## config.mk

```make
export PLATFORM = ihp-sg13g2
export DESIGN_NAME = int2float_share_arb
export DESIGN_NICKNAME = d
export VERILOG_FILES = /design/src/rtl/int2float_arb_pkg.sv /design/src/rtl/int2float_rr_arb.sv /design/src/rtl/int2float_share_arb.sv
export SDC_FILE = /design/constraint.sdc
export NUM_CORES = 1
export LEC_CHECK = 0
export ABC_CLOCK_PERIOD_IN_PS = 2700
export BUFFER_PORTS_ARGS = -buffer_cell sg13g2_buf_2
export CAP_MARGIN = 10
export CORE_ASPECT_RATIO = 1.2
export CORE_MARGIN = 20
export CORE_UTILIZATION = 25
export CTS_CLUSTER_DIAMETER = 30
export DETAILED_ROUTE_END_ITERATION = 10
export GPL_TIMING_DRIVEN = 0
export PLACE_DENSITY_LB_ADDON = 0.05
export SLEW_MARGIN = 20
export SYNTH_ARGS = -nofsm -noshare
export SYNTH_HDL_FRONTEND = slang
export SYNTH_SLANG_ARGS = --single-unit
export TNS_END_PERCENT = 20
```

## constraint.sdc

```tcl
create_clock -name clk -period 2.7 [get_ports clk]
set_clock_uncertainty 0.2 [all_clocks]
set_input_delay 0.135 -clock clk [delete_from_list [all_inputs] [get_ports clk]]
set_output_delay 0.135 -clock clk [all_outputs]
set_load 0.02 [all_outputs]
```

## src/rtl/int2float_arb_pkg.sv

```systemverilog
// int2float_arb_pkg: shared constants, tag record and sizing helper for the int2float arbiter.
package int2float_arb_pkg;

    localparam int DEFAULT_LATENCY = 5;
    // Tag index field is wide enough for up to 256 requesters; only the low clog2_min1(N_REQ) bits are used.
    localparam int TAG_IDX_MAX = 8;

    function automatic int clog2_min1(input int n);
        return (n <= 1) ? 1 : $clog2(n);
    endfunction

    typedef struct packed {
        logic                   valid;
        logic [TAG_IDX_MAX-1:0] idx;
    } tag_t;

endpackage

```

## src/rtl/int2float_rr_arb.sv

```systemverilog
// int2float_rr_arb: round-robin priority picker, first requester at or after ptr wins.
module int2float_rr_arb #(
    parameter int N_REQ = 4,
    parameter int IDX_W = 2
) (
    input  logic [N_REQ-1:0] req,
    input  logic [IDX_W-1:0] ptr,
    output logic [N_REQ-1:0] grant,
    output logic [IDX_W-1:0] gidx
);

    logic [IDX_W-1:0] idx;

    // Scan from the farthest candidate back to ptr so the nearest valid requester is written last.
    always_comb begin
        grant = '0;
        gidx  = ptr;
        idx   = ptr;
        for (int k = N_REQ - 1; k >= 0; k--) begin
            idx = IDX_W'((int'(ptr) + k) % N_REQ);
            if (req[idx]) begin
                grant      = '0;
                grant[idx] = 1'b1;
                gidx       = idx;
            end
        end
    end

endmodule

```

## src/rtl/int2float_share_arb.sv

```systemverilog
// int2float_share_arb: shares one fixed-latency int-to-float converter among N_REQ requesters,
// routing each result back to its requester through a tag pipe aligned with the converter.
module int2float_share_arb
    import int2float_arb_pkg::*;
#(
    parameter int DATA_W  = 32,
    parameter int N_REQ   = 4,
    parameter int LATENCY = DEFAULT_LATENCY
) (
    input  logic                    clk,
    input  logic                    rst,
    input  logic [N_REQ-1:0]        req_valid,
    input  logic [N_REQ*DATA_W-1:0] req_data,
    output logic [N_REQ-1:0]        req_ready,
    output logic                    conv_start,
    output logic [DATA_W-1:0]       conv_op,
    input  logic [DATA_W-1:0]       conv_res,
    output logic [N_REQ-1:0]        resp_valid,
    output logic [DATA_W-1:0]       resp_data,
    output logic                    busy
);

    localparam int IDX_W = clog2_min1(N_REQ);
    localparam int CNT_W = $clog2(LATENCY + 3);

    logic [IDX_W-1:0]  ptr_q, ptr_d, gidx;
    logic [N_REQ-1:0]  grant;
    logic              fire, any_tag;
    logic              conv_start_q, conv_start_d;
    logic [DATA_W-1:0] conv_op_q, conv_op_d;
    logic [N_REQ-1:0]  resp_valid_q, resp_valid_d;
    logic [DATA_W-1:0] resp_data_q, resp_data_d;
    logic [CNT_W-1:0]  cnt_q, cnt_d;
    // Stage 0 sits alongside conv_op; stage LATENCY lines up with conv_res.
    tag_t              tag_q [LATENCY+1];
    tag_t              tag_d [LATENCY+1];

    int2float_rr_arb #(
        .N_REQ(N_REQ),
        .IDX_W(IDX_W)
    ) u_arb (
        .req  (req_valid),
        .ptr  (ptr_q),
        .grant(grant),
        .gidx (gidx)
    );

    assign req_ready = rst ? '0 : grant;
    assign fire      = |(req_valid & req_ready);

    always_comb begin
        ptr_d        = fire ? ((gidx == IDX_W'(N_REQ - 1)) ? '0 : gidx + 1'b1) : ptr_q;
        conv_op_d    = fire ? req_data[gidx*DATA_W +: DATA_W] : conv_op_q;
        conv_start_d = fire;
        tag_d[0]     = {fire, TAG_IDX_MAX'(gidx)};
        any_tag      = 1'b0;
        for (int i = 1; i <= LATENCY; i++) tag_d[i] = tag_q[i-1];
        for (int i = 0; i <= LATENCY; i++) any_tag = any_tag | tag_q[i].valid;
        resp_valid_d = tag_q[LATENCY].valid ? N_REQ'(1) << tag_q[LATENCY].idx : '0;
        resp_data_d  = tag_q[LATENCY].valid ? conv_res : resp_data_q;
        cnt_d        = cnt_q + CNT_W'(fire) - CNT_W'(|resp_valid_q);
    end

    always_ff @(posedge clk or posedge rst) begin
        if (rst) begin
            ptr_q        <= '0;
            conv_start_q <= 1'b0;
            conv_op_q    <= '0;
            resp_valid_q <= '0;
            resp_data_q  <= '0;
            cnt_q        <= '0;
            for (int i = 0; i <= LATENCY; i++) tag_q[i] <= '0;
        end else begin
            ptr_q        <= ptr_d;
            conv_start_q <= conv_start_d;
            conv_op_q    <= conv_op_d;
            resp_valid_q <= resp_valid_d;
            resp_data_q  <= resp_data_d;
            cnt_q        <= cnt_d;
            for (int i = 0; i <= LATENCY; i++) tag_q[i] <= tag_d[i];
        end
    end

    assign conv_start = conv_start_q;
    assign conv_op    = conv_op_q;
    assign resp_valid = resp_valid_q;
    assign resp_data  = resp_data_q;
    assign busy       = conv_start_q | any_tag | (cnt_q != '0);

endmodule

```

==> impl_metrics.csv, run 1 <==
group,metric,value,unit
placement,port_buffers,236,
timing,timing.final.ws_setup,0.157,ns
global_routing,grt_remaining_overflow,0,
cells_and_area,final_common_cell,"buf_2",
die,fp.dieH,238,um
critical_path,endpoint_kind,"flop",
cts,clk_latency,0.30,ns
drt,viasPerCell,5.31,
global_routing,grt_pass1_vias,4832,
timing,relSlewSlack,84.9,%
cts,cts_buffers,17,
critical_path,worstPathArrival,2.52,ns
drt,wire_per_inst,30.9,um
logic_synthesis,synth_area,8180,um2
global_routing,antenna_found_initial,0,
critical_path,startpoint_type,"flop",
power_and_ir_drop,p_per_area,348,nW/um2
placement,place.gp.congestion,0.610,
timing,period_share,94.2,%
drt,detail-route-antenna-nets,0,
timing,fmax,393,MHz
logic_synthesis,yosysSeqAreaShare,54.5,%
global_routing,grt_max_degree,17,
die,die_area,48900,um2
logic_synthesis,synth_cells,381,
drt,drt-initial-drc-count,171,
die,core_area,31700,um2
critical_path,worstReg2RegEnd,"conv_op[19]",
run_status,status,"finished with violations",
critical_path,worstSetupStartpoint,"ptr_q[1]",
logic_synthesis,synth_nets,547,
placement,dp_hpwl,20.3,mm
die,die_x,205,um
cells_and_area,drive_gt1_share,32.7,%
power_and_ir_drop,vdd.ir_drop.worst,0.00453,V
cts,clk_pin_slew,0.03,ns
global_routing,grt_pass1_wl,37.2,mm
timing,finalSetupViolCount,0,
timing,drv_slew,0,
placement,dpl_worst_slack,0.543,ns
worst_hold_path,hold_class,"reg2reg",
critical_path,crit_required,2.68,ns
timing,tightest_slew,0.379,ns
critical_path,path_max_fanout,8,
die,row_count,51,
die,start_util,25.8,%
flow_run,maxCapViolations,0,
logic_synthesis,avgSynthCellArea,21.5,um2
cts,clockBufferDepth,2,
logic_synthesis,ys_seq_elements,91,
timing,hold_viol_final,0,
cells_and_area,areaGrowthSynthToFinish,72.6,%
cts,cts_sinks,91,
critical_path,endpoint,"conv_op[19]",
timing,drv_fanout,1,
critical_path,rrSetupSlack,0.16,ns
timing,period_minus_slack,2.54,ns
logic_synthesis,yosys_warnings,1,
cts,tritoncts,"done",
drt,drc,0,
power_and_ir_drop,p_leak,1240,nW
die,pin_count,240,
timing,finalSetupTns,0,ns
cells_and_area,layout_common_cells,"buf_2, dlygate4sd3_1, mux2_1, dfrbpq_1, buf_1",
critical_path,rr_worst_depth,12,
timing,rsz0062_at_grt,"false",
logic_synthesis,synth_cell_type_count,26,
run_status,violations,"fanout limit",
worst_hold_path,hold_depth,0,
cells_and_area,diodes,0,
critical_path,rr_startpoint,"ptr_q[1]",
cells_and_area,nNetsFinal,1008,
die,tap-cell-count,0,
cells_and_area,final.fill_count,1880,
cts,htree_levels,4,
drt,firstDrtPassIters,4,
critical_path,crit_type,"reg2reg",
drt,routed_wl,26.1,mm
cts,cts-root-buf,"buf_8",
global_routing,grtUsageTotal,6.95,%
drt,vias,4491,
[cell usage after synthesis]
master    instances  area (um2)
a21o_1            2        25.4
a21oi_1           8        72.6
a221oi_1          1        14.5
a22oi_1          34         369
and2_1            4        36.3
and3_1            2        25.4
buf_1             9        65.3
buf_16            5         227
buf_2             5        45.4
buf_4             4        58.1
buf_8             6         142
dfrbpq_1         91        4460
inv_1            40         218
mux2_1           96        1740
nand2_1           4        29.0
nand2b_1          1        9.07
nand3_1           1        9.07
nor2_1            9        65.3
nor2_2            1        10.9
nor2b_1           3        27.2
nor2b_2           1        12.7
nor3_1            4        36.3
nor4_1            4        43.5
o21ai_1          38         345
or2_1             4        36.3
xnor2_1           4        58.1
[critical path, cell delays in order (launching register included)]
cell,delay (ns)
dfrbpq_1,0.21
buf_4,0.12
buf_1,0.15
o21ai_1,0.08
o21ai_1,0.05
buf_2,0.10
buf_1,0.16
buf_1,0.26
mux2_1,0.21
dlygate4sd3_1,0.38
a22oi_1,0.09
dlygate4sd3_1,0.39
o21ai_1,0.04
[cells by family after synthesis]
group                     count (synthesis)  synth area share, %
muxes                                    96                 21.3
DFF                                      91                 54.5
AOI/OAI and AO/OA                        83                 10.1
xor gates and xnor gates                  4                0.710
buffers and inverters                    69                 9.23
and+or+nand+nor                          38                 4.17
[how the worst min path moves through the flow]
stage	end	slack (ns)	start
after floorplan	tag_d[0]	-0.02	tag_d[9]
after global placement	tag_q[0]	-0.02	tag_d[0]
after detailed placement	tag_d[18]	-0.02	tag_d[27]
after CTS	conv_op[27]	-0.07	req_data[123]
after global routing	tag_d[17]	0.01	tag_d[26]
final	tag_d[17]	0.008	tag_d[26]
[per-stage QoR]
stage	util (%)	hold WS, ns	cell area (um2)	std cells	power [mW]
after global routing	44.5	0.0107	14100	845	5.14
after detailed placement	33.4	-0.0158	10600	654	3.31
final	44.5	0.00754	14100	845	4.92
after global placement	32.5	-0.0164	10300	617	3.28
after CTS	42.8	-0.0674	13600	812	4.91
after floorplan	-	-0.0164	8180	381	2.89
[state kept, by name, indices dropped and copies added (netlist names)]
signal / flops
tag_d: 15
resp_valid: 4
cnt_q: 3
tag_q: 3
conv_op: 32
ptr_q: 2
resp_data: 32
[repair_timing]
item / in CTS / in global routing
hold buffers: 136 / 32
setup buffers: 0 / 0
setup endpoints to repair: 0 / 7
resized for setup: 0 / 1
endpoints found under the hold margin: 77 / 16
[metal layers]
layer	vias to the layer above	track usage (%)	part of all wire, %	wire [um]
Metal2	2077	17.4	54	14200
Metal5	-	0	0	0
Metal4	0	0.0977	2.1	548
Metal1	2338	-	-	-
Metal3	76	10.9	44	11400
[report_power, final]
| group | total [mW] | internal, mW | switching, mW |
|---|---|---|---|
| clock network | 1.32 | 0.892 | 0.426 |
| registers | 2.25 | 2.16 | 0.0825 |
| logic | 1.35 | 0.798 | 0.554 |
[final cells by class]
cell class	count	area [um2]	area share [%]
plain buffers	29	537	3.80
clock buffers	17	749	5.31
clock inverters	5	27.2	0.193
inverters	40	218	1.54
multi-input cells	221	2970	21.0
flip-flops and latches	91	4460	31.6
repair buffers	442	5160	36.6
No activity file was read; power rests on OpenSTA's default activity.
==> inputs of run 2 (changes only) <==
ABC_CLOCK_PERIOD_IN_PS = 2800   (was 2700)
clock period = 2.8 ns   (was 2.7 ns; I/O delays follow)
==> impl_metrics.csv, run 2 (synthesized netlist as in run 1, its figures left out) <==
group,metric,value,unit
drt,dr_wl_metal3,11.4,mm
timing,finalSetupTns,0,ns
cells_and_area,final.fill_count,1882,
drt,viasPerCell,5.31,
drt,vias,4474,
die,fp.dieH,238,um
run_status,violations,"hold timing, fanout limit",
global_routing,gr-max-usage-layer,"Metal2",
power_and_ir_drop,vdd.ir_drop.worst,0.00437,V
cells_and_area,areaGrowthSynthToFinish,72.2,%
drt,drt-initial-drc-count,185,
critical_path,endpoint_kind,"flop",
critical_path,rr_startpoint,"ptr_q[1]",
cells_and_area,final_area,14100,um2
cts,clockBufferDepth,2,
cells_and_area,final_util,44.4,%
drt,firstDrtPassIters,4,
die,die_area,48900,um2
global_routing,grt_use_metal3,10.9,%
cells_and_area,final_common_cell,"buf_2",
flow_run,maxCapViolations,0,
cells_and_area,nNetsFinal,1006,
global_routing,grtUsageTotal,6.95,%
run_status,status,"finished with violations",
die,die_x,205,um
critical_path,worstPathArrival,2.53,ns
timing,finalSetupViolCount,0,
timing,hold_viol_final,1,
drt,detail-route-antenna-nets,0,
global_routing,grt_use_metal2,17.4,%
critical_path,path_cells,"buf_4, buf_1, o21ai_1, o21ai_1, buf_2, buf_8, buf_1, buf_4, mux2_1, dlygate4sd3_1, a22oi_1, dlygate4sd3_1, o21ai_1",
placement,place.gp.congestion,0.610,
critical_path,crit_required,2.78,ns
die,start_util,25.8,%
worst_hold_path,hp-start,"req_data[108]",
drt,routed_wl,26.1,mm
timing,period_minus_slack,2.56,ns
die,core_area,31700,um2
cells_and_area,diodes,0,
die,row_count,51,
drt,drc,0,
critical_path,rr_worst_depth,13,
timing,rsz0062_at_grt,"false",
critical_path,crit_type,"reg2reg",
cells_and_area,drive_gt1_share,32.6,%
power_and_ir_drop,finalPower,4.74,mW
global_routing,grt_pass1_vias,4832,
global_routing,grt_remaining_overflow,0,
placement,dp_hpwl,20.3,mm
placement,placed_area,10600,um2
critical_path,slowest_stage,"dlygate4sd3_1",
critical_path,cpPeakStageDelay,0.39,ns
global_routing,use_metal4,0.0977,%
placement,dp_cells,654,
worst_hold_path,hold_path_end,"conv_op[12]",
cts,cts_buffers,17,
power_and_ir_drop,p_per_area,336,nW/um2
critical_path,path_max_fanout,8,
critical_path,cp_common_cell,"o21ai_1",
critical_path,startpoint_type,"flop",
cts,cts-root-buf,"buf_8",
power_and_ir_drop,p_leak,1240,nW
drt,wire_per_inst,30.9,um
critical_path,rrSetupSlack,0.24,ns
cts,clk_pin_slew,0.03,ns
global_routing,antenna_found_initial,0,
cts,postCtsSetupBuffers,0,
critical_path,worstReg2RegEnd,"conv_op[7]",
timing,tightest_slew,0.395,ns
timing,timing.hold.ws,-0.0184,ns
cells_and_area,layoutNonFillerInstCount,843,
worst_hold_path,hold_depth,4,
timing,timing.final.ws_setup,0.242,ns
cells_and_area,multi_input_area,2970,um2
drt,metal2_length,14.0,mm
cells_and_area,layout_common_cells,"buf_2, dlygate4sd3_1, mux2_1, dfrbpq_1, buf_1",
cts,tritoncts,"done",
cts,cts_sinks,91,
global_routing,grt_max_degree,17,
global_routing,grt_pass1_wl,37.2,mm
timing,period_share,91.3,%
worst_hold_path,hold_class,"in2reg",
drt,dr_wl_metal4,639,um
timing,fmax,391,MHz
cts,cts_resized,0,
timing,relSlewSlack,84.2,%
cts,clk_latency,0.30,ns
cells_and_area,register_area,4460,um2
die,pin_count,240,
die,tap-cell-count,0,
timing,drv_fanout,1,
cts,htree_levels,4,
timing,drv_slew,0,
placement,dpl_worst_slack,0.643,ns
placement,port_buffers,236,
## run 2: cell types whose count changed in the layout (fill, tap and decap cells not counted), sizes merged
cell,delta
dlygate4sd3,-2
## run 2: repair_timing
action	4_1_cts	5_1_grt
hold buffers	136	30
endpoints found under the hold margin	77	15
endpoints found under the setup margin	0	0
## run 2: critical path, delay by kind of cell, from the launching register on
family | cells | cell delay, ns
buf+inv | 8 | 1.61
mux | 1 | 0.16
flops | 1 | 0.21
compound gates | 4 | 0.26
## run 2: worst max-delay path by stage
stage                     startpoint       endpoint  slack, ns  cells after the start
after CTS                   ptr_q[1]    conv_op[19]       0.23                     12
after detailed placement    ptr_q[1]    conv_op[12]       0.64                     12
final                       ptr_q[1]     conv_op[7]       0.24                     13
after floorplan                  rst       ptr_q[1]       0.49                      3
after global routing        ptr_q[1]     conv_op[7]       0.06                     13
after global placement           rst  resp_data[15]      -0.17                      2
## run 2: where the power goes
part / total, mW / internal [mW] / switching, mW
Combinational: 1.30 / 0.766 / 0.533
Clock: 1.27 / 0.860 / 0.411
Sequential: 2.17 / 2.09 / 0.0794
## run 2: layer usage
| layer | up-vias | part of all wire, % |
|---|---|---|
| Metal1 | 2334 | - |
| Metal2 | 2063 | 54 |
| Metal3 | 77 | 44 |
| Metal4 | 0 | 2.5 |
| Metal5 | - | 0 |
## run 2: area by class of cell
| cell class | count | area share (%) |
|---|---|---|
| Buffer | 29 | 3.81 |
| Clock buffer | 17 | 5.32 |
| Clock inverter | 5 | 0.193 |
| Inverter | 40 | 1.55 |
| Multi-Input combinational cell | 221 | 21.1 |
| Sequential cell | 91 | 31.7 |
| Timing Repair Buffer | 440 | 36.4 |
==> inputs of run 3 (changes only) <==
REMOVE_ABC_BUFFERS = 1   (was not set)
==> impl_metrics.csv, run 3 (synthesized netlist as in run 1, its figures left out) <==
group,metric,value,unit
critical_path,worstPathArrival,2.58,ns
drt,viasPerCell,5.23,
critical_path,rrSetupSlack,0.19,ns
run_status,violations,"fanout limit",
cells_and_area,layout_common_cells,"buf_2, dlygate4sd3_1, mux2_1, dfrbpq_1, inv_1",
flow_run,maxCapViolations,0,
timing,timing.hold.ws,0.00650,ns
cts,cts_sinks,91,
critical_path,path_cells,"buf_1, buf_1, or2_1, a21oi_1, o21ai_1, buf_2, buf_1, mux2_1, dlygate4sd3_1, a22oi_1, dlygate4sd3_1, o21ai_1",
drt,drc,0,
critical_path,crit_required,2.77,ns
worst_hold_path,hold_depth,0,
timing,rsz0062_at_grt,"false",
placement,port_buffers,239,
power_and_ir_drop,intPower,3.65,mW
critical_path,path_max_fanout,8,
critical_path,slowest_stage,"dlygate4sd3_1",
drt,drt-initial-drc-count,155,
worst_hold_path,hold_path_end,"tag_d[1]",
cells_and_area,layoutNonFillerInstCount,819,
timing,finalSetupViolCount,0,
power_and_ir_drop,vdd.ir_drop.worst,0.00446,V
cells_and_area,drive_gt1_share,32.5,%
power_and_ir_drop,p_per_area,344,nW/um2
cts,htree_levels,4,
critical_path,startpoint_type,"flop",
timing,relSlewSlack,83.2,%
timing,drv_slew,0,
worst_hold_path,hp-start,"tag_d[10]",
power_and_ir_drop,p_clk_share,27.3,%
critical_path,crit_type,"reg2reg",
power_and_ir_drop,switching_share,21.3,%
critical_path,rr_startpoint,"ptr_q[1]",
critical_path,cp_common_cell,"buf_1",
cells_and_area,final_util,42.5,%
global_routing,grtUsageTotal,6.41,%
drt,dr_wl_metal3,11.6,mm
cells_and_area,final_common_cell,"buf_2",
timing,hold_viol_final,0,
drt,wire_per_inst,29.5,um
cts,tritoncts,"done",
global_routing,grt_max_degree,17,
global_routing,grt_pass1_vias,4700,
cts,clk_latency,0.30,ns
cells_and_area,final.fill_count,1897,
placement,dp_hpwl,18.5,mm
cts,clk_pin_slew,0.03,ns
power_and_ir_drop,seqPwrFrac,46.8,%
critical_path,rr_worst_depth,12,
cts,cts-root-buf,"buf_8",
timing,fmax,384,MHz
die,fp.dieH,238,um
die,die_x,205,um
die,pin_count,240,
placement,dp_cells,642,
cts,clockBufferDepth,2,
drt,vias,4286,
die,start_util,25.8,%
global_routing,grt_remaining_overflow,0,
power_and_ir_drop,p_leak,1270,nW
critical_path,worstReg2RegEnd,"conv_op[27]",
critical_path,cpPeakStageDelay,0.41,ns
die,die_area,48900,um2
critical_path,endpoint_kind,"flop",
timing,finalSetupTns,0,ns
die,core_area,31700,um2
timing,period_minus_slack,2.61,ns
power_and_ir_drop,finalPower,4.64,mW
cts,cts_buffers,17,
global_routing,grt_pass1_wl,34.6,mm
cells_and_area,areaGrowthSynthToFinish,65.1,%
timing,period_share,93.1,%
timing,tightest_slew,0.421,ns
global_routing,antenna_found_initial,0,
run_status,status,"finished with violations",
drt,dr_wl_metal4,434,um
cells_and_area,multi_input_area,2970,um2
cells_and_area,nNetsFinal,982,
power_and_ir_drop,p_comb_share,26.0,%
cells_and_area,diodes,0,
drt,metal2_length,12.1,mm
drt,top_layer,"Metal4",
placement,place.gp.congestion,0.612,
worst_hold_path,hold_class,"reg2reg",
timing,drv_fanout,1,
cells_and_area,register_area,4460,um2
power_and_ir_drop,netSwitchingPower,0.991,mW
die,row_count,51,
drt,firstDrtPassIters,4,
drt,detail-route-antenna-nets,0,
drt,routed_wl,24.1,mm
die,tap-cell-count,0,
## run 3: power by group through the flow
stage          logic, mW  registers (mW)  clock network, mW
2_1_floorplan      0.522            2.30                  0
3_3_place_gp        1.03            2.21                  0
3_5_place_dp       0.925            2.18                  0
4_1_cts             1.18            2.17               1.30
5_1_grt             1.30            2.19               1.35
6_report            1.21            2.17               1.27
## run 3: per-stage QoR
step / setup slack [ns] / instance area (um2)
6_report: 0.193 / 13500
5_1_grt: 0.0260 / 13500
4_1_cts: 0.0288 / 13200
3_5_place_dp: 0.456 / 10200
3_3_place_gp: -1.89 / 9810
2_1_floorplan: -0.895 / 7640
## run 3: how the worst max path moves through the flow
stage	start	to	slack (ns)	cells past startpoint
floorplan	ptr_q[1]	conv_op[0]	-0.89	6
global placement	ptr_q[1]	conv_op[19]	-1.89	6
detailed placement	ptr_q[1]	conv_op[6]	0.46	11
CTS	ptr_q[1]	conv_op[19]	0.03	12
global route	ptr_q[1]	conv_op[22]	0.03	12
finish	ptr_q[1]	conv_op[27]	0.19	12
## run 3: repair_timing
action                                  CTS  global route
hold buffers                            135            20
setup buffers                             0             0
hold endpoints to repair                 77            10
gates resized for setup                   0             8
endpoints found under the setup margin    0            17
## run 3: final cells by class
class / count / area share [%]
clock buffer: 17 / 5.55
clock inverter: 5 / 0.202
inverter: 40 / 1.61
timing repair buffer: 445 / 37.6
sequential: 91 / 33.0
multi-input combinational: 221 / 22.0
## run 3: layer usage
layer	track usage [%]	up-vias
Metal4	0	0
Metal3	11.1	66
Metal5	0	-
Metal2	14.9	1938
Metal1	-	2282
## run 3: worst max-delay path: cells and delay by family, from the launching register on
| family | cells | cell delay (ns) |
|---|---|---|
| compound gates | 4 | 0.40 |
| buf+inv | 6 | 1.42 |
| flops | 1 | 0.17 |
| mux | 1 | 0.18 |
| simple gates | 1 | 0.11 |
